<file path="config.mk">
export PLATFORM = asap7
export DESIGN_NAME = multi_channel_coordinator
export DESIGN_NICKNAME = d
export VERILOG_FILES = /design/src/rtl/multi_channel_coordinator.sv
export SDC_FILE = /design/constraint.sdc
export NUM_CORES = 1
export LEC_CHECK = 0
export BUFFER_PORTS_ARGS = -buffer_cell BUFx4_ASAP7_75t_R
export CORE_MARGIN = 1
export CORE_UTILIZATION = 48
export CORNER = BC
export CTS_CLUSTER_DIAMETER = 8
export DETAILED_ROUTE_END_ITERATION = 10
export PLACE_DENSITY = 0.83
export SLEW_MARGIN = 10
export SYNTH_ARGS = -nofsm -noshare
export SYNTH_HDL_FRONTEND = slang
export SYNTH_SLANG_ARGS = --single-unit
</file>
<file path="constraint.sdc">
# times in ps, capacitances in fF
create_clock -name clk_i -period 212 [get_ports clk_i]
set_clock_uncertainty 15 [all_clocks]
set_input_delay 42.4 -clock clk_i [delete_from_list [all_inputs] [get_ports clk_i]]
set_output_delay 42.4 -clock clk_i [all_outputs]
set_load 1 [all_outputs]
</file>
<file path="src/rtl/multi_channel_coordinator.sv">
// Multi-channel RAM access coordinator: arbitrates NCH requesters onto one DMA port.
// Define COORD_ROUND_ROBIN_EN for round-robin arbitration; otherwise fixed priority (lowest index).
module multi_channel_coordinator #(
  parameter int NCH     = 4,
  parameter int ADDR_W  = 16,
  parameter int DATA_W  = 8,
  parameter int TIMEOUT = 64
) (
  input  logic                  clk_i,
  input  logic                  rst_ni,
  input  logic [NCH-1:0]        ch_en_i,
  input  logic [NCH-1:0]        req_i,
  input  logic [NCH-1:0]        we_i,
  input  logic [NCH*ADDR_W-1:0] addr_i,
  input  logic [NCH*DATA_W-1:0] wdata_i,
  output logic [NCH-1:0]        gnt_o,
  output logic [NCH-1:0]        done_o,
  output logic                  err_o,
  output logic [DATA_W-1:0]     rdata_o,
  output logic [ADDR_W-1:0]     ram_addr_o,
  output logic [DATA_W-1:0]     ram_wdata_o,
  output logic                  ram_rd_o,
  output logic                  ram_wr_o,
  input  logic [DATA_W-1:0]     ram_rdata_i,
  input  logic                  ram_done_i,
  output logic                  busy_o
);

  localparam int IW = (NCH > 1) ? $clog2(NCH) : 1;
  localparam logic [7:0] TO_LIMIT = 8'(TIMEOUT);

  typedef enum logic [1:0] {IDLE, ISSUE, WAIT, RESP} state_e;

  state_e              state_q, state_d;
  logic [IW-1:0]       win_q, win_d;
  logic                we_q, we_d;
  logic [ADDR_W-1:0]   addr_q, addr_d;
  logic [DATA_W-1:0]   wdata_q, wdata_d;
  logic [DATA_W-1:0]   rdata_q, rdata_d;
  logic [7:0]          cnt_q, cnt_d;
  logic [7:0]          cnt_inc;
  logic                to_q, to_d;
  logic [NCH-1:0]      cand;
  logic [IW-1:0]       pick;
  logic [ADDR_W-1:0]   addr_arr [NCH];
  logic [DATA_W-1:0]   wdata_arr[NCH];

  assign cand    = req_i & ch_en_i;
  assign cnt_inc = cnt_q + 8'd1;

  for (genvar gi = 0; gi < NCH; gi++) begin : g_unpack
    assign addr_arr[gi]  = addr_i[gi*ADDR_W +: ADDR_W];
    assign wdata_arr[gi] = wdata_i[gi*DATA_W +: DATA_W];
  end

`ifdef COORD_ROUND_ROBIN_EN
  logic [IW-1:0] ptr_q, ptr_d;
  logic [IW-1:0] idx;

  // Scan from the far end back to ptr so the pointer position wins last.
  always_comb begin
    pick = '0;
    idx  = '0;
    for (int k = NCH - 1; k >= 0; k--) begin
      idx = IW'((int'(ptr_q) + k) % NCH);
      if (cand[idx]) pick = idx;
    end
  end

  always_comb begin
    ptr_d = ptr_q;
    if (state_q == IDLE && cand != '0) ptr_d = IW'((int'(pick) + 1) % NCH);
  end

  always_ff @(posedge clk_i) begin
    if (!rst_ni) ptr_q <= '0;
    else         ptr_q <= ptr_d;
  end
`else
  always_comb begin
    pick = '0;
    for (int k = NCH - 1; k >= 0; k--) begin
      if (cand[k]) pick = IW'(k);
    end
  end
`endif

  always_ff @(posedge clk_i) begin
    if (!rst_ni) begin
      state_q <= IDLE;
      win_q   <= '0;
      we_q    <= 1'b0;
      addr_q  <= '0;
      wdata_q <= '0;
      rdata_q <= '0;
      cnt_q   <= '0;
      to_q    <= 1'b0;
    end else begin
      state_q <= state_d;
      win_q   <= win_d;
      we_q    <= we_d;
      addr_q  <= addr_d;
      wdata_q <= wdata_d;
      rdata_q <= rdata_d;
      cnt_q   <= cnt_d;
      to_q    <= to_d;
    end
  end

  always_comb begin
    state_d = state_q;
    win_d   = win_q;
    we_d    = we_q;
    addr_d  = addr_q;
    wdata_d = wdata_q;
    rdata_d = rdata_q;
    cnt_d   = cnt_q;
    to_d    = to_q;
    unique case (state_q)
      IDLE: begin
        if (cand != '0) begin
          win_d   = pick;
          we_d    = we_i[pick];
          addr_d  = addr_arr[pick];
          wdata_d = wdata_arr[pick];
          state_d = ISSUE;
        end
      end
      ISSUE: state_d = WAIT;
      WAIT: begin
        // Completion takes precedence over a timeout landing on the same edge.
        if (ram_done_i) begin
          if (!we_q) rdata_d = ram_rdata_i;
          state_d = RESP;
        end else begin
          cnt_d = cnt_inc;
          if (cnt_inc == TO_LIMIT) begin
            to_d    = 1'b1;
            state_d = RESP;
          end
        end
      end
      RESP: begin
        cnt_d   = '0;
        to_d    = 1'b0;
        state_d = IDLE;
      end
      default: state_d = IDLE;
    endcase
  end

  always_comb begin
    busy_o   = (state_q != IDLE);
    ram_rd_o = (state_q == ISSUE) && !we_q;
    ram_wr_o = (state_q == ISSUE) && we_q;
    err_o    = (state_q == RESP) && to_q;
    gnt_o    = '0;
    done_o   = '0;
    for (int k = 0; k < NCH; k++) begin
      gnt_o[k]  = busy_o && (win_q == IW'(k));
      done_o[k] = (state_q == RESP) && (win_q == IW'(k));
    end
  end

  assign rdata_o     = rdata_q;
  assign ram_addr_o  = addr_q;
  assign ram_wdata_o = wdata_q;

endmodule

</file>
==> results.ini, run 1 <==
[die]
core_area_um2=81.8
die_x_um=11.2
die_h_um=11.2
die-area_um2=126
ios=163
start_util=0.499
num_rows=33

[yosys]
synth.most_common_cell=DFFHQNx1
synth_top_cells_by_count=DFFHQNx1, INVx1, AND3x1
synth.distinct_cells=27
yosysTopAreaCell=DFFHQNx1
ys.flop_type=DFFHQNx1
synthArstFlopShare=0
syn-cell-area_um2=40.8
syn_avg_cell_area_um2=0.114
synth.yosys.seq_area_share=0.329
syn_inst=357
yosys_warnings=1
ys_seq_elements=46
yosysTopAreaCellShare=0.329
synth_area_leaders=DFFHQNx1, AND3x1, AO32x1
syn_nets=476

[timing]
hold_violations=0
finalSetupTns_ps=-44.7
max_freq_mhz=4520
finalMaxSlewViolations=0
setup_violations=9
maxSlewHeadroom=0.770
worstMarginPinSlew_ps=73.5
min_period_over_period=1.04
period_minus_slack_ps=221
rsz0062_at_grt=true
setup_slack_ps=-9.02

[route]
drc=0
via_count=4077
initialDrtViolationCount=95
ant_nets=0
wl_um=1180
post_drt_wl_per_cell_um=2.00
vias_per_cell=6.91
first_pass_iters=4

[grt]
grt_start_max_net_pins=27
grt_pass1_wl_um=1850
first_global_vias=4036
overflow=0
grt_usage=0.114

[status]
status=complete, but fails checks
violations=negative setup slack

[placement]
place.gp.congestion=0.582
place_hpwl_um=888
dp_cells=570
numPortBuffers=162
post-place-ws_ps=3.00

[pwr]
clkPwrFrac=0.242
seq_power_share=0.389
p_leak_nw=42.3
combPwrFrac=0.369
vdd_drop_max_uv=7940
power_mw=1.03
power.switching_uw=276
pwr_density_cell_mw_per_mm2=16800
p_int_uw=750
p_sw_frac=0.269

[final_layout]
drive_above_1_share=0.477
fillerInstances=433
multi_input_area_um2=23.2
diodes=0
register_area_um2=13.4
fin_cells=590
syn_to_final_growth_pct=49.7
nets=642
post-route-util=0.747

[clocking]
cts_inserted_buffers=5
root_buffer=BUFx2
cts_tree=done
clock_latency_ps=41
htreeDepth=2
clockBufferDepth=2
path_clk_slew_ps=31
clock-sinks=46
ctsHoldBuffers=0

[worst_setup_path]
cp-start-kind=register
worstPathRequired_ps=155
reg2reg_depth=7
worstPathArrival_ps=164
critPathCaptureType=output port
crit_type=reg2out
critPathMaxFanout=4

[min_path]
hold_path_depth=3
holdCritPathClass=in2reg

[job]
maxCapViolCount=0

[flip-flops by register name, indices dropped and copies added, names as in the netlist]
| register | flops |
|---|---|
| to_q | 1 |
| win_q | 2 |
| we_q | 1 |
| state_q | 2 |
| rdata_o | 8 |
| cnt_q | 8 |
| ram_addr_o | 16 |
| ram_wdata_o | 8 |
[power by group through the flow]
stage,logic (mW),clock network (mW),registers [mW]
finish,0.378,0.249,0.399
global route,0.393,0.260,0.401
CTS,0.368,0.252,0.399
detailed placement,0.349,0,0.414
global placement,0.347,0,0.413
floorplan,0.196,0,0.409
[cells in the final DEF, fill, tap and decap left out]
| cell | n |
|---|---|
| AND2x2 | 5 |
| AND2x4 | 1 |
| AND3x1 | 41 |
| AND4x1 | 3 |
| AO21x1 | 30 |
| AO21x2 | 1 |
| AO221x1 | 1 |
| AO22x1 | 1 |
| AO22x2 | 1 |
| AO32x1 | 27 |
| AOI21x1 | 2 |
| AOI22x1 | 2 |
| BUFx12 | 1 |
| BUFx2 | 5 |
| BUFx24 | 1 |
| BUFx3 | 16 |
| BUFx4 | 151 |
| BUFx4f | 12 |
| BUFx6f | 9 |
| DFFHQNx1 | 44 |
| DFFHQNx2 | 2 |
| INVx1 | 44 |
| INVx3 | 1 |
| NAND2x1 | 14 |
| NAND2x2 | 2 |
| NAND3x1 | 1 |
| NOR2x1 | 1 |
| NOR2x2 | 1 |
| OA211x2 | 10 |
| OA21x2 | 4 |
| OAI21x1 | 2 |
| OR2x2 | 26 |
| OR3x1 | 32 |
| OR4x1 | 29 |
| XOR2x2 | 1 |
[per-layer routing]
layer  global-route usage  vias to the layer above  wire length [um]
M2                  0.222                     2034               372
M5                 0.0546                        0                89
M3                  0.213                      347               520
M7                      0                        -                 0
M4                 0.0739                       78               196
M6                      0                        0                 0
M1                      -                     1618                 -
[path summary, 6_finish.rpt]
| kind | start | end | slack (ps) |
|---|---|---|---|
| min | ram_done_i | to_q | 8 |
| max | state_q[1] | done_o[3] | -9 |
| min reg2reg | to_q | to_q | 22 |
| max reg2reg | state_q[0] | ram_addr_o[6] | 4 |
[kinds of logic after synthesis]
group           share of synthesized area
flops                               0.329
xor+xnor                          0.00393
compound gates                      0.211
buf+inv                             0.106
simple gates                        0.350
[area by class of cell]
cell class | instances | share of cell area
multi-input cells | 238 | 0.380
inverters | 45 | 0.0327
flip-flops and latches | 46 | 0.220
clock buffers | 8 | 0.0188
repair buffers | 187 | 0.317
well taps | 66 | 0.0315
[through the flow]
stage	hold slack, ps	instance area, um2
floorplan	19.8	40.8
global placement	20.7	58.3
CTS	6.12	60.5
global route	6.26	61.1
detailed placement	21.4	58.3
finish	7.98	61.1
[critical path, cell delays in order, from the launching register on]
cell and delay [ps]:
DFFHQNx2 56, BUFx6f 18, OR4x1 27, INVx1 9
BUFx4f 13
[what timing repair did]
item                                    4_1_cts  5_1_grt
gates resized for setup                      16        6
pin swaps                                     3        2
endpoints found under the setup margin       12       13
setup buffers                                 7        5
Power figures use the tool's default switching activity.
==> inputs of run 2 (changes only) <==
- CORE_MARGIN: 1 -> 1.2
- GPL_TIMING_DRIVEN: default -> 0
==> results.ini, run 2 (synthesis results as in run 1) <==
[route]
initialDrtViolationCount=149  ; +57%
ant_nets=0  ; unchanged
dr_wl_m4_um=182  ; -7.1%
via_count=4078  ; +0.025%
drc=0  ; unchanged
post_drt_wl_per_cell_um=2.10  ; +5.1%
vias_per_cell=6.83  ; -1.1%
first_pass_iters=3  ; -1
wl_um=1250  ; +6.4%
drt-m2-wl_um=450  ; +21%
wl_m3_um=518  ; -0.38%

[clocking]
clock-sinks=46  ; unchanged
path_clk_slew_ps=30  ; about the same
clockBufferDepth=2  ; unchanged
htreeDepth=2  ; unchanged
clock_latency_ps=41  ; about the same
root_buffer=BUFx2
cts_inserted_buffers=5  ; unchanged
ctsHoldBuffers=0  ; unchanged
cts_tree=done

[worst_setup_path]
critPathCaptureType=output port
crit_type=reg2out
reg2reg_depth=7  ; unchanged
cp-start-kind=register
critPathSlowestCell=DFFHQNx1
critPathMaxFanout=7  ; +3
regToRegEndpoint=ram_addr_o[12]
worstPathArrival_ps=159  ; -4 ps
worstPathRequired_ps=155  ; about the same
path_delay_family=buffers and inverters
max_stage_delay_ps=42  ; -14 ps
crit_chain=BUFx6f > BUFx12f > OR4x1 > INVx1 > BUFx4f
r2r_start=state_q[1]
r2r_slack_ps=8  ; +3 ps
worst-path-buf-inv=4  ; +1

[pwr]
combPwrFrac=0.389  ; +0.020
pwr_density_cell_mw_per_mm2=15900  ; -5.5%
clkPwrFrac=0.199  ; -0.043
power.switching_uw=275  ; -0.43%
p_sw_frac=0.285  ; +0.0160
vdd_drop_max_uv=4980  ; -37%
p_int_uw=689  ; -8.1%
p_leak_nw=41.1  ; -2.8%
seq_power_share=0.412  ; +0.023

[final_layout]
multi_input_area_um2=23.2  ; -0.25%
diodes=0  ; unchanged
fillerInstances=439  ; +1.4%
layout_commonest_cell=BUFx4
register_area_um2=13.4  ; -0.11%
final_cell_mix=BUFx4, INVx1, DFFHQNx1, AND3x1, OR3x1
syn_to_final_growth_pct=48.9
nets=649  ; +1.1%
drive_above_1_share=0.480  ; +0.00313
largest_reg_flops=16  ; unchanged

[job]
maxCapViolCount=0  ; unchanged

[die]
die-area_um2=135  ; +7.3%
ios=163  ; unchanged
num_rows=33  ; unchanged
start_util=0.499  ; unchanged
core_area_um2=81.8  ; unchanged
die_h_um=11.6  ; +3.6%
die_x_um=11.6  ; +3.6%

[timing]
timing.hold.ws_ps=7.70  ; -0.277 ps
maxSlewHeadroom=0.863  ; +0.0927
setup_slack_ps=-4.80  ; +4.22 ps
worstMarginPinSlew_ps=43.8  ; -29.7 ps
period_minus_slack_ps=217  ; -4.22 ps
hold_violations=0  ; unchanged
min_period_over_period=1.02  ; -0.0199
max_freq_mhz=4610  ; +1.9%
setup_violations=9  ; unchanged
finalMaxSlewViolations=0  ; unchanged
rsz0062_at_grt=true

[status]
status=complete, but fails checks
violations=negative setup slack

[grt]
grt_pass1_wl_um=1940  ; +5.0%
overflow=0  ; unchanged
grt_usage=0.110  ; -0.00406
first_global_vias=4106  ; +1.7%
grt_start_max_net_pins=14  ; -48%
use_m4=0.0671  ; -0.00684
use_m3=0.193  ; -0.0191
grtUsagem2=0.230  ; +0.00781
grt_most_used_layer=M2

[placement]
numPortBuffers=162  ; unchanged
place.gp.congestion=0.584  ; +0.48%
place_hpwl_um=1000  ; +13%
post-place-ws_ps=3.43  ; +0.429 ps

[min_path]
hold_path_end=to_q
hold_path_startpoint=ram_done_i
hold_path_depth=3  ; unchanged
holdCritPathClass=in2reg

==> run 2: cell types whose count changed in the layout (fill, tap and decap cells not counted), sizes merged <==
cell  previous run  this run
BUF            195       202
==> run 2: worst max path at each step <==
stage                    start             end  slack (ps)  cells past startpoint
floorplan           state_q[0]      rdata_o[5]          25                      6
global route        state_q[1]       done_o[3]         -10                      5
detailed placement  ch_en_i[0]  ram_addr_o[12]           3                      6
CTS                 state_q[1]       done_o[3]          -5                      5
finish              state_q[1]       done_o[3]          -5                      5
global placement    ch_en_i[0]   ram_addr_o[2]           5                      6
==> run 2: layout make-up <==
class | count | share of cell area
flip-flops and latches | 46 | 0.221
clock buffers | 8 | 0.0130
repair buffers | 166 | 0.279
plain buffers | 28 | 0.0420
well taps | 66 | 0.0317
inverters | 45 | 0.0324
multi-input cells | 238 | 0.381
==> run 2: stage by stage <==
step	std cells	instance area [um2]	TNS, ps	power (mW)	utilization
after floorplan	357	40.8	0	0.605	-
after global placement	585	59.3	0	0.770	0.725
after detailed placement	585	59.3	0	0.773	0.725
after CTS	597	60.8	-18.4	0.967	0.743
after global routing	597	60.8	-73.7	0.991	0.743
final	597	60.8	-13.3	0.964	0.743
==> run 2: metal layers <==
metal / up-vias / part of all wire
M4: 87 / 0.15
M7: - / 0
M6: 0 / 0
M3: 336 / 0.41
M5: 0 / 0.081
M1: 1632 / -
M2: 2023 / 0.36
==> run 2: timing repair <==
item	in CTS	in global routing
pin swaps	2	0
setup buffers	4	0
cloned	0	0
resized for setup	12	0
setup endpoints to repair	11	11
==> run 2: tightest hold or removal path: stages <==
cell     delay (ps)
BUFx4            16
OR3x1            13
AOI21x1           6
==> run 2: power by group through the flow <==
stage | combinational [mW] | clock [mW] | sequential, mW
2_1_floorplan | 0.196 | 0 | 0.409
3_3_place_gp | 0.360 | 0 | 0.411
3_5_place_dp | 0.362 | 0 | 0.411
4_1_cts | 0.376 | 0.194 | 0.397
5_1_grt | 0.391 | 0.201 | 0.399
6_report | 0.375 | 0.192 | 0.397
==> inputs of run 3 (changes only) <==
- clock period: 212 -> 223 ps (I/O delays scaled with it)
==> results.ini, run 3 (synthesis results as in run 1) <==
[job]
maxCapViolCount=0  ; unchanged

[min_path]
holdCritPathClass=in2reg

[worst_setup_path]
r2r_slack_ps=18  ; +11 ps
r2r_start=state_q[1]
path_delay_family=buffers and inverters
cp-start-kind=register
worstPathRequired_ps=163  ; +9 ps
crit_type=reg2out
regToRegEndpoint=ram_addr_o[12]
worstPathArrival_ps=161  ; about the same
worst-path-buf-inv=4  ; unchanged
cp_num_cells=5  ; unchanged
cp-endpoint=done_o[3]
startpoint=state_q[1]
critPathMaxFanout=7  ; unchanged
max_stage_delay_ps=42  ; about the same
critPathSlowestCell=DFFHQNx1
critPathCaptureType=output port
crit_chain=BUFx6f > BUFx12f > OR4x1 > INVx1 > BUFx4f
reg2reg_depth=7  ; unchanged

[timing]
max_freq_mhz=4540
setup_violations=0  ; -9
hold_violations=0  ; unchanged
period_minus_slack_ps=220
min_period_over_period=0.988
rsz0062_at_grt=true
maxSlewHeadroom=0.863  ; about the same
finalMaxSlewViolations=0  ; unchanged
timing.hold.ws_ps=10.1  ; +2.37 ps
worstMarginPinSlew_ps=43.8  ; -0.0290 ps
setup_slack_ps=2.62  ; +7.43 ps
finalSetupTns_ps=0  ; +13.3 ps

[final_layout]
finalInstanceArea_um2=60.7  ; about the same
final_cell_mix=BUFx4, INVx1, DFFHQNx1, AND3x1, OR3x1
nets=649  ; unchanged
syn_to_final_growth_pct=48.8  ; about the same
layout_commonest_cell=BUFx4
diodes=0  ; unchanged
fin_cells=597  ; unchanged
drive_above_1_share=0.480  ; unchanged
fillerInstances=438  ; -0.23%
post-route-util=0.742  ; about the same
largest_reg_flops=16  ; unchanged

[route]
initialDrtViolationCount=162  ; +8.7%
vias_per_cell=6.76  ; -1.0%
drc=0  ; unchanged
ant_nets=0  ; unchanged
via_count=4036  ; -1.0%
first_pass_iters=4  ; +1
wl_um=1250  ; -0.32%
post_drt_wl_per_cell_um=2.09  ; -0.32%

[die]
start_util=0.499  ; unchanged
ios=163  ; unchanged
die-area_um2=135  ; unchanged
num_rows=33  ; unchanged
core_area_um2=81.8  ; unchanged
die_h_um=11.6  ; unchanged
die_x_um=11.6  ; unchanged

[clocking]
clock_latency_ps=41  ; about the same
cts_inserted_buffers=5  ; unchanged
clockBufferDepth=2  ; unchanged
path_clk_slew_ps=30  ; about the same
htreeDepth=2  ; unchanged
ctsHoldBuffers=0  ; unchanged
clock-sinks=46  ; unchanged
root_buffer=BUFx2
cts_tree=done

[pwr]
vdd_drop_max_uv=4700  ; -5.5%
pwr_density_cell_mw_per_mm2=15100  ; -4.9%
p_leak_nw=41.0  ; -0.22%
power_uw=916  ; -5.0%

[grt]
grt_start_max_net_pins=14  ; unchanged
first_global_vias=4087  ; -0.46%
grt_pass1_wl_um=1930  ; -0.67%
grt_usage=0.109  ; -0.000671
overflow=0  ; unchanged

[placement]
place.gp.congestion=0.584  ; unchanged
numPortBuffers=162  ; unchanged
dp_cells=585  ; unchanged
place_hpwl_um=1000  ; unchanged
placed_area_um2=59.3  ; unchanged
post-place-ws_ps=12.2  ; +8.80 ps

[status]
status=completed

==> run 3: changes by cell type in the layout (fill, tap and decap cells not counted) <==
cell	previous run	this run
BUFx4	157	160
BUFx4f	6	3
==> run 3: cell type report <==
class | count | area [um2] | area share
clock buffer | 8 | 0.787 | 0.0130
multi-input combinational | 238 | 23.2 | 0.381
inverter | 45 | 1.97 | 0.0324
buffer | 28 | 2.55 | 0.0420
sequential | 46 | 13.4 | 0.221
timing repair buffer | 166 | 16.9 | 0.279
tap | 66 | 1.92 | 0.0317
==> run 3: metal layers <==
metal | vias to the layer above | GRT usage | wire length [um]
M2 | 1991 | 0.228 | 446
M1 | 1632 | - | -
M6 | 0 | 0 | 0
M3 | 324 | 0.192 | 517
M7 | - | 0 | 0
M5 | 0 | 0.0546 | 101
M4 | 89 | 0.0668 | 183
==> run 3: power breakdown <==
| group | switching, mW | total [mW] | internal, mW |
|---|---|---|---|
| clock | 0.104 | 0.182 | 0.0776 |
| combinational | 0.141 | 0.357 | 0.215 |
| sequential | 0.0151 | 0.377 | 0.362 |
==> run 3: what timing repair did <==
item | CTS | global route
endpoints found under the setup margin | 7 | 8
pin swaps | 1 | 2
setup buffers | 3 | 1
resized for setup | 6 | 3
==> run 3: worst min-delay path by stage <==
stage	startpoint	end	slack, ps	cells after the start
3_5_place_dp	to_q	to_q	21	1
5_1_grt	ram_done_i	to_q	7	3
6_report	ram_done_i	to_q	10	3
4_1_cts	ram_done_i	to_q	9	3
3_3_place_gp	to_q	to_q	21	1
2_1_floorplan	to_q	to_q	20	1
==> run 3: worst reg2reg max path, delay by kind of cell, from the launching register on <==
kind,cells,stage delay [ps]
compound gates,2,42
buf+inv,3,57
simple gates,2,42
flops,1,43
